This design was run with a modified .lib file in place of the original IHP SG13G2 PDK's. Gate delays, capacitances and power were changed (see the excerpt below), so these are not the results of the original IHP SG13G2. The PDK's .lef, .gds and wire RC files are unchanged.

==> src/rtl/core101_pkg.sv <==
//------------------------------------------------------------------------------
// Module      : core101_pkg
// Description : Shared register-address constants and pipeline slot type.
// Revision    : 1.0 - initial release
//------------------------------------------------------------------------------
`default_nettype none

package core101_pkg;

  localparam int                    REG_ADDR_W = 5;
  localparam logic [REG_ADDR_W-1:0] REG_ZERO   = 5'd0;

  typedef struct packed {
    logic                  valid;
    logic                  wb_en;
    logic                  is_load;
    logic [REG_ADDR_W-1:0] rd;
  } rd_slot_t;

  // Address a slot presents to forwarding; x0 and non-writers read as zero.
  function automatic logic [REG_ADDR_W-1:0] slot_fwd_rd(input rd_slot_t s);
    return (s.valid && s.wb_en) ? s.rd : REG_ZERO;
  endfunction

endpackage

`default_nettype wire

==> src/rtl/rd_slot_reg.sv <==
//------------------------------------------------------------------------------
// Module      : rd_slot_reg
// Description : One destination-register pipeline slot with load/bubble/hold.
// Revision    : 1.0 - initial release
//------------------------------------------------------------------------------
`default_nettype none

module rd_slot_reg
  import core101_pkg::*;
(
  input  logic     clock_in,
  input  logic     reset_in,
  input  logic     load_in,
  input  logic     bubble_in,
  input  rd_slot_t d_in,
  output rd_slot_t q_out
);

  rd_slot_t r_slot;

  // Bubble wins over load; neither asserted means the slot holds.
  always_ff @(posedge clock_in) begin
    if (reset_in) begin
      r_slot <= '0;
    end else if (bubble_in) begin
      r_slot <= '0;
    end else if (load_in) begin
      r_slot <= d_in;
    end
  end

  assign q_out = r_slot;

endmodule

`default_nettype wire

==> src/rtl/rd_pipeline_tracker.sv <==
//------------------------------------------------------------------------------
// Module      : rd_pipeline_tracker
// Description : Tracks ID->IS->EX->WB destination registers for forwarding and
//               raises load-use stalls (enabled by CORE101_LOAD_USE_STALL_EN).
// Revision    : 1.0 - initial release
//------------------------------------------------------------------------------
`default_nettype none

module rd_pipeline_tracker
  import core101_pkg::*;
#(
  parameter int STALL_CNT_W = 16
) (
  input  logic                   clock_in,
  input  logic                   reset_in,
  input  logic                   id_valid_in,
  input  logic [REG_ADDR_W-1:0]  id_rd_addr_in,
  input  logic                   id_wb_en_in,
  input  logic                   id_is_load_in,
  input  logic [REG_ADDR_W-1:0]  id_rs1_addr_in,
  input  logic [REG_ADDR_W-1:0]  id_rs2_addr_in,
  input  logic                   id_rs1_used_in,
  input  logic                   id_rs2_used_in,
  input  logic                   hold_in,
  input  logic                   flush_in,
  output logic [REG_ADDR_W-1:0]  rd1_addr_out,
  output logic [REG_ADDR_W-1:0]  rd2_addr_out,
  output logic [REG_ADDR_W-1:0]  rd3_addr_out,
  output logic                   stall_out,
  output logic [STALL_CNT_W-1:0] stall_cnt_out
);

  rd_slot_t w_id_slot;
  rd_slot_t w_is_slot;
  rd_slot_t w_ex_slot;
  rd_slot_t w_wb_slot;
  logic     w_stall;

  logic w_is_load, w_is_bubble;
  logic w_ex_load, w_ex_bubble;
  logic w_wb_load;

  // stall is already masked by flush/hold, so only flush needs to outrank it.
  assign w_is_bubble = flush_in | w_stall;
  assign w_is_load   = ~flush_in & ~hold_in & ~w_stall;
  assign w_ex_bubble = flush_in;
  assign w_ex_load   = ~hold_in;
  assign w_wb_load   = flush_in | ~hold_in;

  assign w_id_slot.valid = id_valid_in;
  assign w_id_slot.wb_en = id_wb_en_in;
  assign w_id_slot.rd    = id_rd_addr_in;

  rd_slot_reg u_is_slot (
    .clock_in  (clock_in),
    .reset_in  (reset_in),
    .load_in   (w_is_load),
    .bubble_in (w_is_bubble),
    .d_in      (w_id_slot),
    .q_out     (w_is_slot)
  );

  rd_slot_reg u_ex_slot (
    .clock_in  (clock_in),
    .reset_in  (reset_in),
    .load_in   (w_ex_load),
    .bubble_in (w_ex_bubble),
    .d_in      (w_is_slot),
    .q_out     (w_ex_slot)
  );

  rd_slot_reg u_wb_slot (
    .clock_in  (clock_in),
    .reset_in  (reset_in),
    .load_in   (w_wb_load),
    .bubble_in (1'b0),
    .d_in      (w_ex_slot),
    .q_out     (w_wb_slot)
  );

  assign rd1_addr_out = slot_fwd_rd(w_is_slot);
  assign rd2_addr_out = slot_fwd_rd(w_ex_slot);
  assign rd3_addr_out = slot_fwd_rd(w_wb_slot);

  // WB never gates a stall, so its load flag is informational only.
  logic w_unused_wb_load;
  assign w_unused_wb_load = w_wb_slot.is_load;

`ifdef CORE101_LOAD_USE_STALL_EN

  logic                   w_is_hit;
  logic                   w_ex_hit;
  logic                   w_hazard;
  logic [STALL_CNT_W-1:0] r_stall_cnt;

  assign w_id_slot.is_load = id_is_load_in;

  // A load result only becomes forwardable from WB, so IS and EX loads block.
  assign w_is_hit = w_is_slot.valid && w_is_slot.wb_en && w_is_slot.is_load &&
                    (w_is_slot.rd != REG_ZERO) &&
                    ((id_rs1_used_in && (id_rs1_addr_in == w_is_slot.rd)) ||
                     (id_rs2_used_in && (id_rs2_addr_in == w_is_slot.rd)));

  assign w_ex_hit = w_ex_slot.valid && w_ex_slot.wb_en && w_ex_slot.is_load &&
                    (w_ex_slot.rd != REG_ZERO) &&
                    ((id_rs1_used_in && (id_rs1_addr_in == w_ex_slot.rd)) ||
                     (id_rs2_used_in && (id_rs2_addr_in == w_ex_slot.rd)));

  assign w_hazard = id_valid_in && (w_is_hit || w_ex_hit);
  assign w_stall  = w_hazard && !flush_in && !hold_in;

  always_ff @(posedge clock_in) begin
    if (reset_in) begin
      r_stall_cnt <= '0;
    end else if (w_stall && (r_stall_cnt != {STALL_CNT_W{1'b1}})) begin
      r_stall_cnt <= r_stall_cnt + STALL_CNT_W'(1);
    end
  end

  assign stall_out     = w_stall;
  assign stall_cnt_out = r_stall_cnt;

`else

  logic w_unused_hazard_inputs;

  assign w_id_slot.is_load = 1'b0;
  assign w_stall           = 1'b0;
  assign stall_out         = 1'b0;
  assign stall_cnt_out     = '0;

  assign w_unused_hazard_inputs = ^{id_is_load_in, id_rs1_addr_in, id_rs2_addr_in,
                                    id_rs1_used_in, id_rs2_used_in,
                                    w_is_slot.is_load, w_ex_slot.is_load};

`endif

endmodule

`default_nettype wire

==> config.mk <==
export PLATFORM = ihp-sg13g2
export DESIGN_NAME = rd_pipeline_tracker
export DESIGN_NICKNAME = d
export VERILOG_FILES = /design/src/rtl/core101_pkg.sv /design/src/rtl/rd_slot_reg.sv /design/src/rtl/rd_pipeline_tracker.sv
export SDC_FILE = /design/constraint.sdc
export NUM_CORES = 1
export LEC_CHECK = 0
export BUFFER_PORTS_ARGS = -buffer_cell sg13g2_buf_2
export CAP_MARGIN = 20
export CORE_MARGIN = 18
export CORE_UTILIZATION = 51
export CTS_BUF_LIST = sg13g2_buf_16
export CTS_CLUSTER_SIZE = 8
export DETAILED_ROUTE_END_ITERATION = 10
export GPL_ROUTABILITY_DRIVEN = 0
export LIB_FILES = /design/modified/sg13g2_stdcell_typ_1p20V_25C.lib
export PLACE_DENSITY = 0.81
export SLEW_MARGIN = 20
export SYNTH_ARGS = -nofsm -noshare
export SYNTH_HDL_FRONTEND = slang
export SYNTH_HIERARCHICAL = 1
export SYNTH_SLANG_ARGS = --single-unit
==> constraint.sdc <==
create_clock -name clock_in -period 1 [get_ports clock_in]
set_input_delay 0.25 -clock clock_in [delete_from_list [all_inputs] [get_ports clock_in]]
set_output_delay 0.25 -clock clock_in [all_outputs]
set_load 0.05 [all_outputs]
==> ihp-sg13g2_excerpts/config.mk <==
# Some lines of ihp-sg13g2/config.mk
# The design's config.mk overrides what is set with ?=.
export DONT_USE_CELLS += \
sg13g2_lgcp_1 \
sg13g2_sighold \
sg13g2_slgcp_1 \
sg13g2_dfrbp_2
export CORE_MARGIN ?= 17.5
export PLACE_DENSITY ?= 0.65
export MIN_ROUTING_LAYER    ?= Metal2
export MAX_ROUTING_LAYER    ?= Metal5
==> ihp-sg13g2_excerpts/tech.lef <==
# Some lines of ihp-sg13g2/lef/sg13g2_tech.lef
LAYER Metal2
  TYPE ROUTING ;
  DIRECTION VERTICAL ;
  PITCH 0.48 ;
  WIDTH 0.20 ;
END Metal2
LAYER Metal3
  TYPE ROUTING ;
  DIRECTION HORIZONTAL ;
  PITCH 0.42 ;
  WIDTH 0.20 ;
END Metal3
LAYER Metal4
  TYPE ROUTING ;
  DIRECTION VERTICAL ;
  PITCH 0.48 ;
  WIDTH 0.20 ;
END Metal4
LAYER Metal5
  TYPE ROUTING ;
  DIRECTION HORIZONTAL ;
  PITCH 0.42 ;
  WIDTH 0.20 ;
END Metal5
# Some lines of ihp-sg13g2/lef/sg13g2_stdcell.lef
SITE CoreSite
  CLASS CORE ;
  SIZE 0.48 BY 3.78 ;
END CoreSite
==> ihp-sg13g2_excerpts/setRC.tcl <==
# Some lines of ihp-sg13g2/setRC.tcl
# Resistance in kohm and capacitance in pF, per um of wire. Final timing uses extracted values instead.
set_layer_rc -layer Metal2 -resistance 2.53519E-03 -capacitance 1.69121E-04
set_layer_rc -layer Metal3 -resistance 1.54329E-03 -capacitance 1.82832E-04
set_layer_rc -layer Metal4 -resistance 6.31424E-04 -capacitance 1.66454E-04
set_layer_rc -layer Metal5 -resistance 6.84051E-04 -capacitance 8.57431E-05
set_wire_rc -signal -resistance 2.07259E-03 -capacitance 1.73072E-04
set_wire_rc -clock -resistance 2.48603E-03 -capacitance 1.44812E-04
==> ihp-sg13g2_excerpts/modified/cells.lib <==
/* modified .lib (not the original values) */
/* Excerpt of the modified library that the flow read. Cells: for some kinds of gate, the type with
   the most instances after synthesis of run 1. It also covers part of the worst setup path after
   layout of run 1. Some of that path's arcs have their delay table, with only the index points near
   the path's slews and loads. Further tables are examples, with their first few index points only.
   Other cells, attributes and tables are omitted. */
/* /design/modified/sg13g2_stdcell_typ_1p20V_25C.lib (modified) */
library (sg13g2_stdcell_typ_1p20V_25C) {
  delay_model : table_lookup;
  capacitive_load_unit (1,pf);
  leakage_power_unit : "1pW";
  time_unit : "1ns";
  voltage_unit : "1V";
  nom_voltage : 1.2;
  power_lut_template (POWER_7x7ds1) {
    variable_1 : input_transition_time;
    variable_2 : total_output_net_capacitance;
  }
  lu_table_template (TIMING_DELAY_7x7ds1) {
    variable_1 : input_net_transition;
    variable_2 : total_output_net_capacitance;
  }
  power_lut_template (passive_POWER_7x1ds1) {
    variable_1 : input_transition_time;
  }
  cell (sg13g2_a21oi_2) {
    area : 14.5152;
    cell_leakage_power : 176.288;
    pin (Y) {
      direction : "output";
      function : "!((A1*A2)+B1)";
      max_capacitance : 0.6;
      timing () {
        related_pin : "A1";
        timing_sense : negative_unate;
        timing_type : combinational;
        cell_rise (TIMING_DELAY_7x7ds1) {
          index_1 ("0.0186, 0.0966");
          index_2 ("0.001, 0.0468");
          values ( \
            "0.0452506, 0.189231", \
            "0.0713358, 0.223547" \
          );
        }
      }
      internal_power () {
        related_pin : "B1";
        rise_power (POWER_7x7ds1) {
          index_1 ("0.0186, 0.0966, 0.174");
          index_2 ("0.001, 0.0468, 0.078");
          values ( \
            "0.0045308, 0.00557314, 0.00548818", \
            "0.0045168, 0.00512229, 0.0050683", \
            "0.00499512, 0.00487254, 0.00502278" \
          );
        }
      }
    }
    pin (A1) {
      direction : "input";
      capacitance : 0.0059293;
      rise_capacitance : 0.00587327;
      fall_capacitance : 0.00598532;
    }
    pin (A2) {
      direction : "input";
      capacitance : 0.00620189;
      rise_capacitance : 0.00629479;
      fall_capacitance : 0.00610898;
    }
    pin (B1) {
      direction : "input";
      capacitance : 0.00575291;
      rise_capacitance : 0.00589728;
      fall_capacitance : 0.00560853;
    }
  }
  cell (sg13g2_and3_1) {
    area : 12.7008;
    cell_leakage_power : 111.463;
    pin (X) {
      direction : "output";
      function : "(A*B*C)";
      max_capacitance : 0.3;
      timing () {
        related_pin : "B";
        timing_sense : positive_unate;
        timing_type : combinational;
        cell_rise (TIMING_DELAY_7x7ds1) {
          index_1 ("0.0966, 0.174");
          index_2 ("0.001, 0.0234");
          values ( \
            "0.137568, 0.218327", \
            "0.161709, 0.244234" \
          );
        }
      }
    }
    pin (A) {
      direction : "input";
      capacitance : 0.00218072;
      rise_capacitance : 0.0021746;
      fall_capacitance : 0.00218683;
    }
    pin (B) {
      direction : "input";
      capacitance : 0.00216239;
      rise_capacitance : 0.00219862;
      fall_capacitance : 0.00212617;
    }
    pin (C) {
      direction : "input";
      capacitance : 0.00216933;
      rise_capacitance : 0.00221588;
      fall_capacitance : 0.00212278;
    }
  }
  cell (sg13g2_buf_1) {
    area : 7.2576;
    cell_leakage_power : 89.3568;
    pin (X) {
      direction : "output";
      function : "A";
      max_capacitance : 0.3;
    }
    pin (A) {
      direction : "input";
      capacitance : 0.00181071;
      rise_capacitance : 0.00183418;
      fall_capacitance : 0.00178724;
    }
  }
  cell (sg13g2_buf_8) {
    area : 23.5872;
    pin (X) {
      direction : "output";
      function : "A";
      max_capacitance : 2.4;
      timing () {
        related_pin : "A";
        timing_sense : positive_unate;
        timing_type : combinational;
        cell_rise (TIMING_DELAY_7x7ds1) {
          index_1 ("0.0186, 0.0966");
          index_2 ("0.001, 0.1872, 0.312");
          values ( \
            "0.0519595, 0.119701, 0.160498", \
            "0.087121, 0.155956, 0.196614" \
          );
        }
      }
    }
    pin (A) {
      direction : "input";
      capacitance : 0.00685262;
      rise_capacitance : 0.00696708;
      fall_capacitance : 0.00673818;
    }
  }
  cell (sg13g2_dfrbpq_1) {
    area : 48.9888;
    cell_leakage_power : 469.675;
    pin (Q) {
      direction : "output";
      function : "IQ";
      max_capacitance : 0.3;
    }
    pin (CLK) {
      direction : "input";
      capacitance : 0.00285277;
      rise_capacitance : 0.00305843;
      fall_capacitance : 0.00261283;
      internal_power () {
        rise_power (passive_POWER_7x1ds1) {
          index_1 ("0.0186, 0.0966, 0.174");
          values ( \
            "0.0162388, 0.0156709, 0.0157097" \
          );
        }
      }
    }
    pin (D) {
      direction : "input";
      capacitance : 0.00146221;
      rise_capacitance : 0.00145182;
      fall_capacitance : 0.00147261;
    }
    pin (RESET_B) {
      direction : "input";
      capacitance : 0.00523926;
      rise_capacitance : 0.00524949;
      fall_capacitance : 0.00523073;
    }
    ff (IQ,IQN) {
      clear : "RESET_B'";
      clocked_on : "CLK";
      next_state : "D";
    }
  }
  cell (sg13g2_dfrbpq_2) {
    area : 50.8032;
    pin (Q) {
      direction : "output";
      function : "IQ";
      max_capacitance : 0.6;
      timing () {
        related_pin : "CLK";
        timing_sense : non_unate;
        timing_type : rising_edge;
        cell_rise (TIMING_DELAY_7x7ds1) {
          index_1 ("0.0186, 0.0966");
          index_2 ("0.001, 0.0468");
          values ( \
            "0.278015, 0.397147", \
            "0.340346, 0.459463" \
          );
        }
      }
    }
    pin (CLK) {
      direction : "input";
      capacitance : 0.00286243;
      rise_capacitance : 0.00306844;
      fall_capacitance : 0.00262208;
    }
    pin (D) {
      direction : "input";
      capacitance : 0.00146598;
      rise_capacitance : 0.00145573;
      fall_capacitance : 0.00147624;
    }
    pin (RESET_B) {
      direction : "input";
      capacitance : 0.00528464;
      rise_capacitance : 0.00529531;
      fall_capacitance : 0.00527575;
    }
    ff (IQ,IQN) {
      clear : "RESET_B'";
      clocked_on : "CLK";
      next_state : "D";
    }
  }
  cell (sg13g2_inv_1) {
    area : 5.4432;
    cell_leakage_power : 69.3035;
    pin (Y) {
      direction : "output";
      function : "!(A)";
      max_capacitance : 0.3;
      timing () {
        related_pin : "A";
        timing_sense : negative_unate;
        timing_type : combinational;
        cell_rise (TIMING_DELAY_7x7ds1) {
          index_1 ("0.0186, 0.0966, 0.174");
          index_2 ("0.001, 0.0234");
          values ( \
            "0.0294075, 0.121403", \
            "0.0569618, 0.182152", \
            "0.0707268, 0.230273" \
          );
        }
      }
    }
    pin (A) {
      direction : "input";
      capacitance : 0.00272408;
      rise_capacitance : 0.00277324;
      fall_capacitance : 0.00267492;
    }
  }
  cell (sg13g2_nand2b_1) {
    area : 9.072;
    cell_leakage_power : 109.325;
    pin (Y) {
      direction : "output";
      function : "!(!A_N*B)";
      max_capacitance : 0.3;
      timing () {
        related_pin : "A_N";
        timing_sense : positive_unate;
        timing_type : combinational;
        cell_rise (TIMING_DELAY_7x7ds1) {
          index_1 ("0.0186, 0.0966, 0.174");
          index_2 ("0.001, 0.0234, 0.039");
          values ( \
            "0.0474018, 0.106982, 0.146586", \
            "0.0777514, 0.137851, 0.177626", \
            "0.0968922, 0.157542, 0.197253" \
          );
        }
      }
      internal_power () {
        related_pin : "B";
        rise_power (POWER_7x7ds1) {
          index_1 ("0.0186, 0.0966");
          index_2 ("0.001, 0.0234");
          values ( \
            "0.00270932, 0.00291237", \
            "0.00251746, 0.00273745" \
          );
        }
      }
    }
    pin (A_N) {
      direction : "input";
      capacitance : 0.00264577;
      rise_capacitance : 0.00268108;
      fall_capacitance : 0.00261047;
    }
    pin (B) {
      direction : "input";
      capacitance : 0.00356994;
      rise_capacitance : 0.00370958;
      fall_capacitance : 0.00343031;
    }
  }
  cell (sg13g2_nor2_1) {
    area : 7.2576;
    cell_leakage_power : 84.582;
    pin (Y) {
      direction : "output";
      function : "!(A+B)";
      max_capacitance : 0.3;
      timing () {
        related_pin : "A";
        timing_sense : negative_unate;
        timing_type : combinational;
        cell_rise (TIMING_DELAY_7x7ds1) {
          index_1 ("0.0186, 0.0966");
          index_2 ("0.001, 0.0234");
          values ( \
            "0.0474011, 0.195396", \
            "0.07414, 0.230565" \
          );
        }
      }
    }
    pin (A) {
      direction : "input";
      capacitance : 0.00294946;
      rise_capacitance : 0.00292181;
      fall_capacitance : 0.0029771;
    }
    pin (B) {
      direction : "input";
      capacitance : 0.00283149;
      rise_capacitance : 0.00290299;
      fall_capacitance : 0.00275998;
    }
  }
  cell (sg13g2_or2_1) {
    area : 9.072;
    cell_leakage_power : 179.236;
    pin (X) {
      direction : "output";
      function : "(A+B)";
      max_capacitance : 0.3;
      timing () {
        related_pin : "A";
        timing_sense : positive_unate;
        timing_type : combinational;
        cell_rise (TIMING_DELAY_7x7ds1) {
          index_1 ("0.0186, 0.0966");
          index_2 ("0.001, 0.0234, 0.039");
          values ( \
            "0.0783497, 0.170054, 0.230426", \
            "0.130007, 0.222439, 0.282884" \
          );
        }
      }
    }
    pin (A) {
      direction : "input";
      capacitance : 0.0025675;
      rise_capacitance : 0.00255767;
      fall_capacitance : 0.00257732;
    }
    pin (B) {
      direction : "input";
      capacitance : 0.002389;
      rise_capacitance : 0.00244292;
      fall_capacitance : 0.00233508;
    }
  }
  cell (sg13g2_tiehi) {
    area : 7.2576;
    cell_leakage_power : 91.1638;
    pin (L_HI) {
      direction : "output";
      function : "1";
    }
  }
}
The following results are with the modified .lib, not the original.
# Yosys cells after proc, flatten, opt, wreduce, memory -nomap -nowiden
# Index checks and enable logic that the tools add are counted.
# word_totals
out_inout_bits	32
register_bits	21
word_cells	20
in_bits	24
# op_classes
n_mux	3
bitwise_logic	4
reduce_logical	4
# op_table
cell	count
$mux W5	3
$logic_and A1 B1 Y1	3
$not A1 Y1	2
$reduce_or A2 Y1	1
$and A1 B1 Y1	1
$or A1 B1 Y1	1

# Longest topological paths before layout
# Gate-level depths: netlist of run 1.
# logic_depth
depth_word	2
depth_mapped	5
mapped_depth_nobuf	3

# Cells and area by module
# The synthesis of run 1 kept the hierarchy.
# modules_own_cells
module	n_inst	seq_area_each_um2	area_per_inst_um2	cells_per_inst
rd_slot_reg	3	391.9	716.7	37
rd_pipeline_tracker	1	0.0	342.9	36

# Worst setup path after synthesis of run 1
# Ideal clock, no wire load.
# synth_timing
path_kind	register to output
start	reg u_ex_slot.r_slot, in the netlist u_ex_slot/q_out[6]
end	out rd2_addr_out[0]
setup_slack_ps	108
required_time_ps	750
path_stages_with_launch	2
arrival_ps	642
n_path_buf	0
path_cell_list	dfrbpq_1 and3_1
# synth_between
elab_chain_len	2
# synth_lines
element	line	source
start, declared	rd_slot_reg.sv:19	rd_slot_t r_slot;
start signal, assigned	rd_slot_reg.sv:28	r_slot <= d_in;
$logic_and A1 B1 Y1	core101_pkg.sv:22	return (s.valid && s.wb_en) ? s.rd : REG_ZERO;
$mux W5	core101_pkg.sv:22	
end, declared	rd_pipeline_tracker.sv:27	output logic [REG_ADDR_W-1:0] rd2_addr_out,
# No other way between the ends.

# Worst setup path after layout of run 1
# layout_timing
start	reg u_is_slot.r_slot, in the netlist u_is_slot/q_out[6]
end	out rd1_addr_out[0]
# layout_between
elab_chain_len	2
# layout_lines
element	line	source
start, declared	rd_slot_reg.sv:19	
start signal, assigned	rd_slot_reg.sv:28	
$logic_and A1 B1 Y1	core101_pkg.sv:22	
$mux W5	core101_pkg.sv:22	
end, declared	rd_pipeline_tracker.sv:26	output logic [REG_ADDR_W-1:0] rd1_addr_out,
# No other way between the ends.

# The excerpt's cells in the synthesized netlist of run 1
# synth_cell_usage
lib_cell	count	total_area_um2
nand2b_1	25	226.8
dfrbpq_1	24	1175.7
a21oi_2	24	348.4
buf_1	17	123.4
and3_1	15	190.5
buf_8	6	141.5
or2_1	3	27.2
tiehi	3	21.8
nor2_1	1	7.3
inv_1	1	5.4
other types (3)	28	225.0
total	147	2493.0

# Slew, load and delay along the final worst setup path of run 1
# With extracted wires. A load is pins plus wire; the timer also models wire resistance, so a delay can differ from the table's value at that load.
# layout_path_start
path_kind	register to output
launch_clock_arrival_ns	0.1184
# layout_path_arcs
lib_cell	pins	edge_in_out	input_wire_delay_ns	input_slew_ns	load_cap_pF	cell_delay_ns
dfrbpq_2	CLK->Q	rise->rise	0.0000	0.0191	0.0282	0.3489
and3_1	B->X	rise->rise	0.0003	0.1134	0.0111	0.1793
buf_8	A->X	rise->rise	0.0001	0.0662	0.0562	0.0932
# layout_path_end
arrival_ns	0.7414
required_time_ns	0.7500
setup_slack_ns	0.0086

The following results are with the modified .lib, not the original.
==> metrics.cfg, run 1 <==
[min_path]
worstHoldPathType = in2reg
worstHoldEndpoint = u_is_slot/q_out[2]
min-delay-start = id_rd_addr_in[2]
hold_depth = 3

[drt]
wl_um = 3800
wire_per_inst_um = 19.2
ant_nets = 0
post-route-drc-count = 0
vias = 889
first_pass_iters = 4
first_iter_violations = 28
via_per_inst = 4.49

[cells_and_area]
fin_nets = 221
fillers = 199
layout_common_cells = 22 x nand2b_1, 21 x nand2_1, 21 x a21oi_2, 21 x tiehi, 18 x tielo
syn_to_final_growth_pct = 33.4
drive_gt1_share_pct = 31.8
final_common_cell = nand2b_1
n_antenna_cell = 0

[cts]
clock_latency_ps = 120
cts_made_buffers = 5
cts_tree = built
cts.sinks = 21
cts_root_buf = buf_16
path_clk_slew_ps = 20
clockBufferDepth = 2
htreeDepth = 2

[worst_setup_path]
cp_cell_sequence = and3_1 > buf_8
path_class = reg2out
rr_worst_depth = 4
path_buf_inv = 1
slowest_delay_ps = 350
cp-start-kind = flip-flop
critPathMaxFanout = 7
rrSetupSlack_ps = 150
worst-endpoint-required_ps = 750
reg2reg_to = u_ex_slot/q_out[6]
worstReg2RegStart = u_ex_slot/q_out[6]
arrival_ps = 740
cp_top_family = flip-flops
worst_path_max_delay_cell = dfrbpq_2
worstSetupEndpointType = output port

[floorplan]
die_area_um2 = 10500
pin_count = 56
start_util_pct = 53.3
fp.dieW_um = 102
core_um2 = 4230
taps = 0
die_h_um = 102
rows = 17

[sta]
rsz0062_at_grt = true
finalCriticalPeriod_ps = 991
clock_skew_ps = 0.892
drv_fanout = 0
drv_slew = 0
relSlewSlack_pct = 88.0
worstMarginPinSlew_ps = 300
finalSetupViolCount = 0
hold_viol_final = 0
period_share_pct = 99.1
fmax_mhz = 1010
tns_ps = 0

[placed_design]
io_buffer_count = 25
dp_hpwl_um = 2900

[pwr]
irDropWorstVdd_v = 0.0116
leakage_nw = 127
pwr_density_cell_nw_per_um2 = 1150
power_mw = 3.45

[global_route]
grt_max_degree = 9
grt_pass1_vias = 926
grt_pass1_wl_um = 5800
grt_usage_pct = 5.21
antenna_found_initial = 0
grt_overflow = 0

[yosys]
synthCells = 135
syn_area_um2 = 2250
ys_warn_count = 6
syn_area_per_cell_um2 = 16.7

[flow_run]
cap_violations = 0

[run_status]
status = completed

==> metrics by stage <==
stage | cell area [µm²] | hold slack [ps] | utilization, % | setup slack (ps) | instances
2_1_floorplan | 2510 | 383 | - | 108 | 170
3_3_place_gp | 2510 | 442 | 59.5 | 42.5 | 180
3_5_place_dp | 2510 | 444 | 59.5 | 29.3 | 180
4_1_cts | 2860 | 324 | 67.7 | -8.86 | 196
5_1_grt | 3010 | 325 | 71.1 | -43.4 | 198
6_report | 3010 | 328 | 71.1 | 8.60 | 198
==> sequential cells by signal, indices dropped and copies added, names as in the netlist <==
name             flops
u_ex_slot/q_out      7
u_is_slot/q_out      7
u_wb_slot/q_out      7
==> area by class of cell <==
cell class,instances,area (µm²),share of cell area [%]
multi-input cells,83,882,29.3
inverters,1,5.44,0.181
clock inverters,3,16.3,0.543
repair buffers,46,550,18.3
flip-flops and latches,21,1040,34.7
tie cells,39,283,9.41
clock buffers,5,227,7.54
==> how the worst max path moves through the flow <==
stage	start	depth (start not counted)	end	slack, ps
detailed placement	flush_in	5	u_wb_slot/q_out[7]	30
global placement	flush_in	5	u_wb_slot/q_out[7]	40
global route	u_is_slot/q_out[6]	2	rd1_addr_out[3]	-40
finish	u_is_slot/q_out[6]	2	rd1_addr_out[0]	9
CTS	u_is_slot/q_out[6]	2	rd1_addr_out[3]	-9
floorplan	u_ex_slot/q_out[6]	1	rd2_addr_out[0]	110
==> routing by layer <==
metal,up-vias,GRT usage (%),routed length (µm)
Metal1,522,-,-
Metal5,-,0,0
Metal4,0,0,30
Metal3,7,8.02,1580
Metal2,360,13.5,2190
==> worst register-to-register path, stage by stage (launching register included) <==
cell,delay (ps)
dfrbpq_2,340
buf_1,80
buf_1,60
nand2b_1,70
a21oi_2,70
==> what timing repair did <==
| item | CTS | global route |
|---|---|---|
| resized for setup | 13 | 19 |
| hold buffers | 0 | 0 |
| setup buffers | 8 | 2 |
| pin swaps | 0 | 7 |
| setup endpoints to repair | 15 | 15 |
==> where the power goes <==
group | internal [mW] | switching (mW)
clock network | 1.33 | 0.249
logic | 0.0621 | 0.112
registers | 1.69 | 0.00442
No activity file was read; power rests on OpenSTA's default activity.
==> run 2: changes to the inputs <==
Settings changed: CELL_PAD_IN_SITES_DETAIL_PLACEMENT from default to 0, CELL_PAD_IN_SITES_GLOBAL_PLACEMENT from default to 2, CORE_UTILIZATION 51 to 32, PLACE_DENSITY 0.81 to default, PLACE_DENSITY_LB_ADDON from default to 0.1.
The following results are with the modified .lib, not the original.
==> run 2 against run 1 <==
Critical path depth did not move. Design area rose by 0.30%. Final cell count did not move. Sequential power barely moved. Critical path type unchanged. Critical endpoint is now rd1_addr_out[2].
==> metrics.cfg, run 2 (synthesized netlist as in run 1, its figures left out) <==
[cells_and_area]
drive_gt1_share_pct = 31.8  ; unchanged
final_common_cell = nand2b_1
layout_common_cells = 22 x nand2b_1, 21 x nand2_1, 21 x a21oi_2, 21 x tiehi, 18 x tielo
fin_nets = 221  ; unchanged
fillers = 417  ; +110%
fin_cells = 198  ; unchanged
n_antenna_cell = 0  ; unchanged
multiInputGateArea_um2 = 882  ; unchanged
final_area_um2 = 3020  ; +0.30%
seq_area_um2 = 1040  ; unchanged
syn_to_final_growth_pct = 33.8

[drt]
wl_um = 3840  ; +1.1%
ant_nets = 0  ; unchanged
wire_per_inst_um = 19.4  ; +1.1%
first_iter_violations = 24  ; -14%
via_per_inst = 4.47  ; -0.45%
vias = 885  ; -0.45%
post-route-drc-count = 0  ; unchanged
first_pass_iters = 2  ; -2

[pwr]
pwr_density_cell_nw_per_um2 = 1150  ; -0.16%
swShare_pct = 10.7  ; +0.11 points
power.switching_mw = 0.370  ; +1.2%
clockPowerShare_pct = 45.8  ; about the same
leakage_nw = 352  ; +180%
p_int_mw = 3.08  ; about the same
p_seq_share_pct = 49.1  ; about the same
combPwrFrac_pct = 5.0  ; about the same
power_mw = 3.45  ; +0.14%
irDropWorstVdd_v = 0.00880  ; -24%

[sta]
worst_slack_ps = 28.3  ; +19.7 ps
clock_skew_ps = 0.581  ; -0.311 ps
fmax_mhz = 1030  ; +2.0%
finalCriticalPeriod_ps = 972  ; -19.7 ps
rsz0062_at_grt = true
hold_viol_final = 0  ; unchanged
relSlewSlack_pct = 92.0  ; +4.0 points
drv_fanout = 0  ; unchanged
finalSetupViolCount = 0  ; unchanged
worstMarginPinSlew_ps = 200  ; -100 ps
period_share_pct = 97.2  ; -2.0 points
tns_ps = 0  ; unchanged
drv_slew = 0  ; unchanged

[cts]
clock_latency_ps = 120  ; about the same
cts_tree = built
clockBufferDepth = 2  ; unchanged
htreeDepth = 2  ; unchanged
cts_made_buffers = 5  ; unchanged
cts.sinks = 21  ; unchanged
cts_root_buf = buf_16
path_clk_slew_ps = 20  ; about the same

[global_route]
grt_overflow = 0  ; unchanged
grt_pass1_vias = 972  ; +5.0%
grt_max_degree = 9  ; unchanged
grt_usage_pct = 3.78  ; -1.4 points
grt_pass1_wl_um = 5740  ; -1.1%
antenna_found_initial = 0  ; unchanged

[min_path]
worstHoldEndpoint = u_is_slot/q_out[1]
worstHoldPathType = in2reg
min-delay-start = id_rd_addr_in[1]
hold_depth = 3  ; unchanged

[worst_setup_path]
worst_path_max_delay_cell = dfrbpq_2
rrSetupSlack_ps = 160  ; about the same
reg2reg_to = u_ex_slot/q_out[6]
slowest_delay_ps = 340  ; about the same
worst-endpoint-required_ps = 750  ; about the same
critPathMaxFanout = 7  ; unchanged
worstSetupEndpointType = output port
arrival_ps = 720  ; -20 ps
cp-start-kind = flip-flop
cp_cell_sequence = and3_1 > buf_8
rr_worst_depth = 4  ; unchanged
worstReg2RegStart = u_ex_slot/q_out[6]
path_class = reg2out

[flow_run]
cap_violations = 0  ; unchanged

[placed_design]
place_area_um2 = 2540  ; +1.2%
pre_cts_slack_ps = 43.3  ; +14.0 ps
io_buffer_count = 25  ; unchanged
placed_cells = 184  ; +2.2%
dp_hpwl_um = 3100  ; +6.8%

[floorplan]
taps = 0  ; unchanged
rows = 21  ; +4
pin_count = 56  ; unchanged
die_area_um2 = 14400  ; +37%
core_um2 = 6630  ; +57%
start_util_pct = 34.0  ; -19 points
fp.dieW_um = 120  ; +17%
die_h_um = 120  ; +17%

[run_status]
status = completed

[run 2: worst max path at each step]
stage                                  start  depth (start not counted)         endpoint  slack (ps)
after CTS                 u_wb_slot/q_out[6]                          2  rd3_addr_out[4]           1
final                     u_is_slot/q_out[6]                          2  rd1_addr_out[2]          30
after global routing      u_wb_slot/q_out[6]                          2  rd3_addr_out[0]         -10
after detailed placement  u_is_slot/q_out[7]                          2  rd1_addr_out[2]          40
after global placement    u_is_slot/q_out[7]                          2  rd1_addr_out[2]          50
after floorplan           u_ex_slot/q_out[6]                          1  rd2_addr_out[0]         110
[run 2: metal layers]
metal,vias to the layer above,wire (µm),global-route usage (%)
Metal5,-,0,0
Metal4,0,0,0
Metal3,0,1770,6.66
Metal2,367,2080,8.68
Metal1,518,-,-
[run 2: area by class of cell]
| class | instances | share of cell area [%] |
|---|---|---|
| clock buffer | 5 | 7.52 |
| clock inverter | 3 | 0.542 |
| inverter | 1 | 0.181 |
| multi-input combinational | 83 | 29.2 |
| sequential | 21 | 34.6 |
| tie | 39 | 9.39 |
| timing repair buffer | 46 | 18.5 |
[run 2: critical path: cells and delay by family, from the launching register on]
kind / cells / cell delay, ps
AND/OR/NAND/NOR: 1 / 170
flip-flops: 1 / 340
buffers and inverters: 1 / 90
[run 2: stage by stage]
step / util (%) / hold WS, ps
2_1_floorplan: - / 383
3_3_place_gp: 38.3 / 445
3_5_place_dp: 38.3 / 446
4_1_cts: 43.5 / 324
5_1_grt: 45.5 / 325
6_report: 45.5 / 331
[run 2: timing repair]
action | in CTS | in global routing
endpoints found under the hold margin | 0 | 0
gates resized for setup | 17 | 16
pin swaps | 4 | 8
hold buffers | 0 | 0
endpoints found under the setup margin | 15 | 15
gates cloned | 0 | 0
setup buffers | 3 | 3
[run 2: power groups by stage]
stage               registers [mW]  logic (mW)  clock network, mW
global route                  1.70       0.186               1.65
finish                        1.70       0.174               1.58
global placement              1.70       0.168                  0
CTS                           1.70       0.170               1.61
detailed placement            1.71       0.169                  0
floorplan                     1.70       0.196                  0
==> run 3: changes to the inputs <==
Settings changed: ABC_AREA from default to 1, CORE_UTILIZATION 32 to 31, SKIP_LAST_GASP from default to 1.
The following results are with the modified .lib, not the original.
==> run 3 against run 2 <==
The flow now finishes with violations (setup timing). Clock-buffer cell count did not move. First-iteration DRC count is 33% lower. Combinational power grew 68%. Final cell count is 22% higher. Area after synthesis increased by 5.8%. Maximum frequency down 3.9%. Die area grew 6.4%. Total power increased by 4.6%. Largest cell class unchanged.
==> metrics.cfg, run 3 <==
[pwr]
clockPowerShare_pct = 43.8  ; -2.0 points
combPwrFrac_pct = 8.1  ; +3.1 points
power.switching_mw = 0.402  ; +8.8%
p_seq_share_pct = 48.1  ; -1.0 points
power_mw = 3.61  ; +4.6%
leakage_nw = 383  ; +8.7%
p_int_mw = 3.21  ; +4.1%
swShare_pct = 11.1  ; +0.43 points
irDropWorstVdd_v = 0.00653  ; -26%
pwr_density_cell_nw_per_um2 = 1090  ; -4.4%

[worst_setup_path]
critPathMaxFanout = 5  ; -2
cp_top_family = flip-flops
cp-start-kind = flip-flop
worst-endpoint-required_ps = 750  ; about the same
path_buf_inv = 2  ; +1
cp_cell_sequence = nand2_2 > buf_1 > nor2b_2 > buf_8
path_class = reg2out
worstSetupEndpointType = output port
slowest_delay_ps = 300  ; -40 ps
arrival_ps = 760  ; +40 ps
worst_path_max_delay_cell = dfrbpq_2
rrSetupSlack_ps = 220  ; +60 ps

[cells_and_area]
final_area_um2 = 3300  ; +9.4%
final_common_cell = nand2_1
n_antenna_cell = 0  ; unchanged
drive_gt1_share_pct = 34.0  ; +2.2 points
fin_cells = 241  ; +22%
syn_to_final_growth_pct = 38.4
finalCoreUtilization_pct = 45.4  ; -0.080 points
fin_nets = 264  ; +19%
layout_common_cells = 42 x nand2_1, 34 x nor2b_2, 25 x inv_1

[drt]
first_iter_violations = 16  ; -33%
vias = 989  ; +12%
post-route-drc-count = 0  ; unchanged
dr_wl_metal3_um = 1660  ; -5.9%
wl_um = 3960  ; +2.9%
via_per_inst = 4.10  ; -8.2%
wl_metal2_um = 2270  ; +9.4%
wl_metal4_um = 21  ; +21 µm
ant_nets = 0  ; unchanged
wire_per_inst_um = 16.4  ; -15%
first_pass_iters = 4  ; +2

[floorplan]
pin_count = 56  ; unchanged
taps = 0  ; unchanged
die_h_um = 124  ; +3.2%
rows = 22  ; +4.8%
core_um2 = 7260  ; +9.6%
fp.dieW_um = 124  ; +3.2%
die_area_um2 = 15300  ; +6.4%
start_util_pct = 32.8  ; -1.2 points

[global_route]
antenna_found_initial = 0  ; unchanged
grt_overflow = 0  ; unchanged
grt_max_degree = 9  ; unchanged
grt_usage_pct = 3.76  ; -0.021 points
grt_pass1_wl_um = 6390  ; +11%
grt_pass1_vias = 1083  ; +11%

[sta]
drv_fanout = 0  ; unchanged
finalSetupViolCount = 2  ; +2
worst_slack_ps = -10.8  ; -39.1 ps
hold_viol_final = 0  ; unchanged
clock_skew_ps = 0.768  ; +0.186 ps
period_share_pct = 101  ; +3.9 points
fmax_mhz = 989  ; -3.9%
finalCriticalPeriod_ps = 1010  ; +39.1 ps
relSlewSlack_pct = 92.5  ; +0.52 points
worstMarginPinSlew_ps = 187  ; -13.1 ps
drv_slew = 0  ; unchanged
rsz0062_at_grt = true

[placed_design]
placed_cells = 225  ; +22%
pre_cts_slack_ps = 9.48  ; -33.9 ps
place_area_um2 = 2730  ; +7.5%
io_buffer_count = 25  ; unchanged
dp_hpwl_um = 3230  ; +4.0%

[cts]
cts_made_buffers = 5  ; unchanged
cts_root_buf = buf_16
htreeDepth = 2  ; unchanged
path_clk_slew_ps = 20  ; about the same
cts.sinks = 21  ; unchanged
cts_tree = built
clockBufferDepth = 2  ; unchanged
hold_buffers = 0  ; unchanged
clock_latency_ps = 120  ; about the same

[flow_run]
cap_violations = 0  ; unchanged

[yosys]
syn_area_um2 = 2380  ; +5.8%
synthCells = 177  ; +31%
ys_warn_count = 6  ; unchanged
syn_area_per_cell_um2 = 13.5  ; -19%

[min_path]
worstHoldPathType = in2reg

[run_status]
status = finished with violations
violations = setup timing

-- run 3: changes by cell type in the layout (fill, tap and decap cells not counted), moves of 3 or more --
cell,delta
inv_1,+21
inv_4,+3
dfrbpq_1,+3
nand2_1,+21
nor2b_2,+34
and3_1,-15
buf_1,-5
nand2_2,+3
nor2_2,+3
buf_8,+3
or2_1,-3
a21oi_2,-21
dfrbpq_2,-3
-- run 3: worst min-delay path: cells and delay by family --
family / cells / cell delay [ps]
simple gates: 3 / 110
buf+inv: 2 / 90
-- run 3: layer usage --
metal / GRT usage [%] / vias up / part of all wire [%]
Metal5: 0 / - / 0
Metal2: 9.31 / 391 / 57
Metal1: - / 594 / -
Metal3: 6.13 / 4 / 42
Metal4: 0 / 0 / 0.53
-- run 3: metrics by stage --
step | hold slack [ps] | TNS [ps]
floorplan | 426 | -165
global placement | 492 | 0
detailed placement | 499 | 0
CTS | 385 | -181
global route | 400 | -505
finish | 391 | -18.5
-- run 3: cell type report --
type                       instances  area [µm²]
timing repair buffer              41         555
fill                             484        3970
inverter                          25         152
clock buffer                       5         227
sequential                        21        1040
multi-input combinational        107        1030
clock inverter                     3        16.3
tie                               39         283
-- run 3: path summary, 6_finish.rpt --
kind                       from                  to  depth (start not counted)
max          u_is_slot/q_out[7]     rd1_addr_out[4]                          4
min                 id_wb_en_in  u_is_slot/q_out[6]                          5
max reg2reg  u_is_slot/q_out[7]  u_ex_slot/q_out[7]                          5
min reg2reg  u_wb_slot/q_out[3]  u_wb_slot/q_out[3]                          2
-- run 3: what timing repair did --
| action | in CTS | in global routing |
|---|---|---|
| setup buffers | 0 | 8 |
| setup endpoints to repair | 15 | 15 |
| hold endpoints to repair | 0 | 0 |
| gates resized for setup | 17 | 29 |
| pin swaps | 1 | 3 |
-- run 3: power by group through the flow --
stage | clock (mW) | sequential [mW] | combinational (mW)
4_1_cts | 1.61 | 1.73 | 0.280
5_1_grt | 1.64 | 1.74 | 0.316
3_5_place_dp | 0 | 1.74 | 0.278
6_report | 1.58 | 1.74 | 0.293
3_3_place_gp | 0 | 1.74 | 0.278
2_1_floorplan | 0 | 1.74 | 0.273
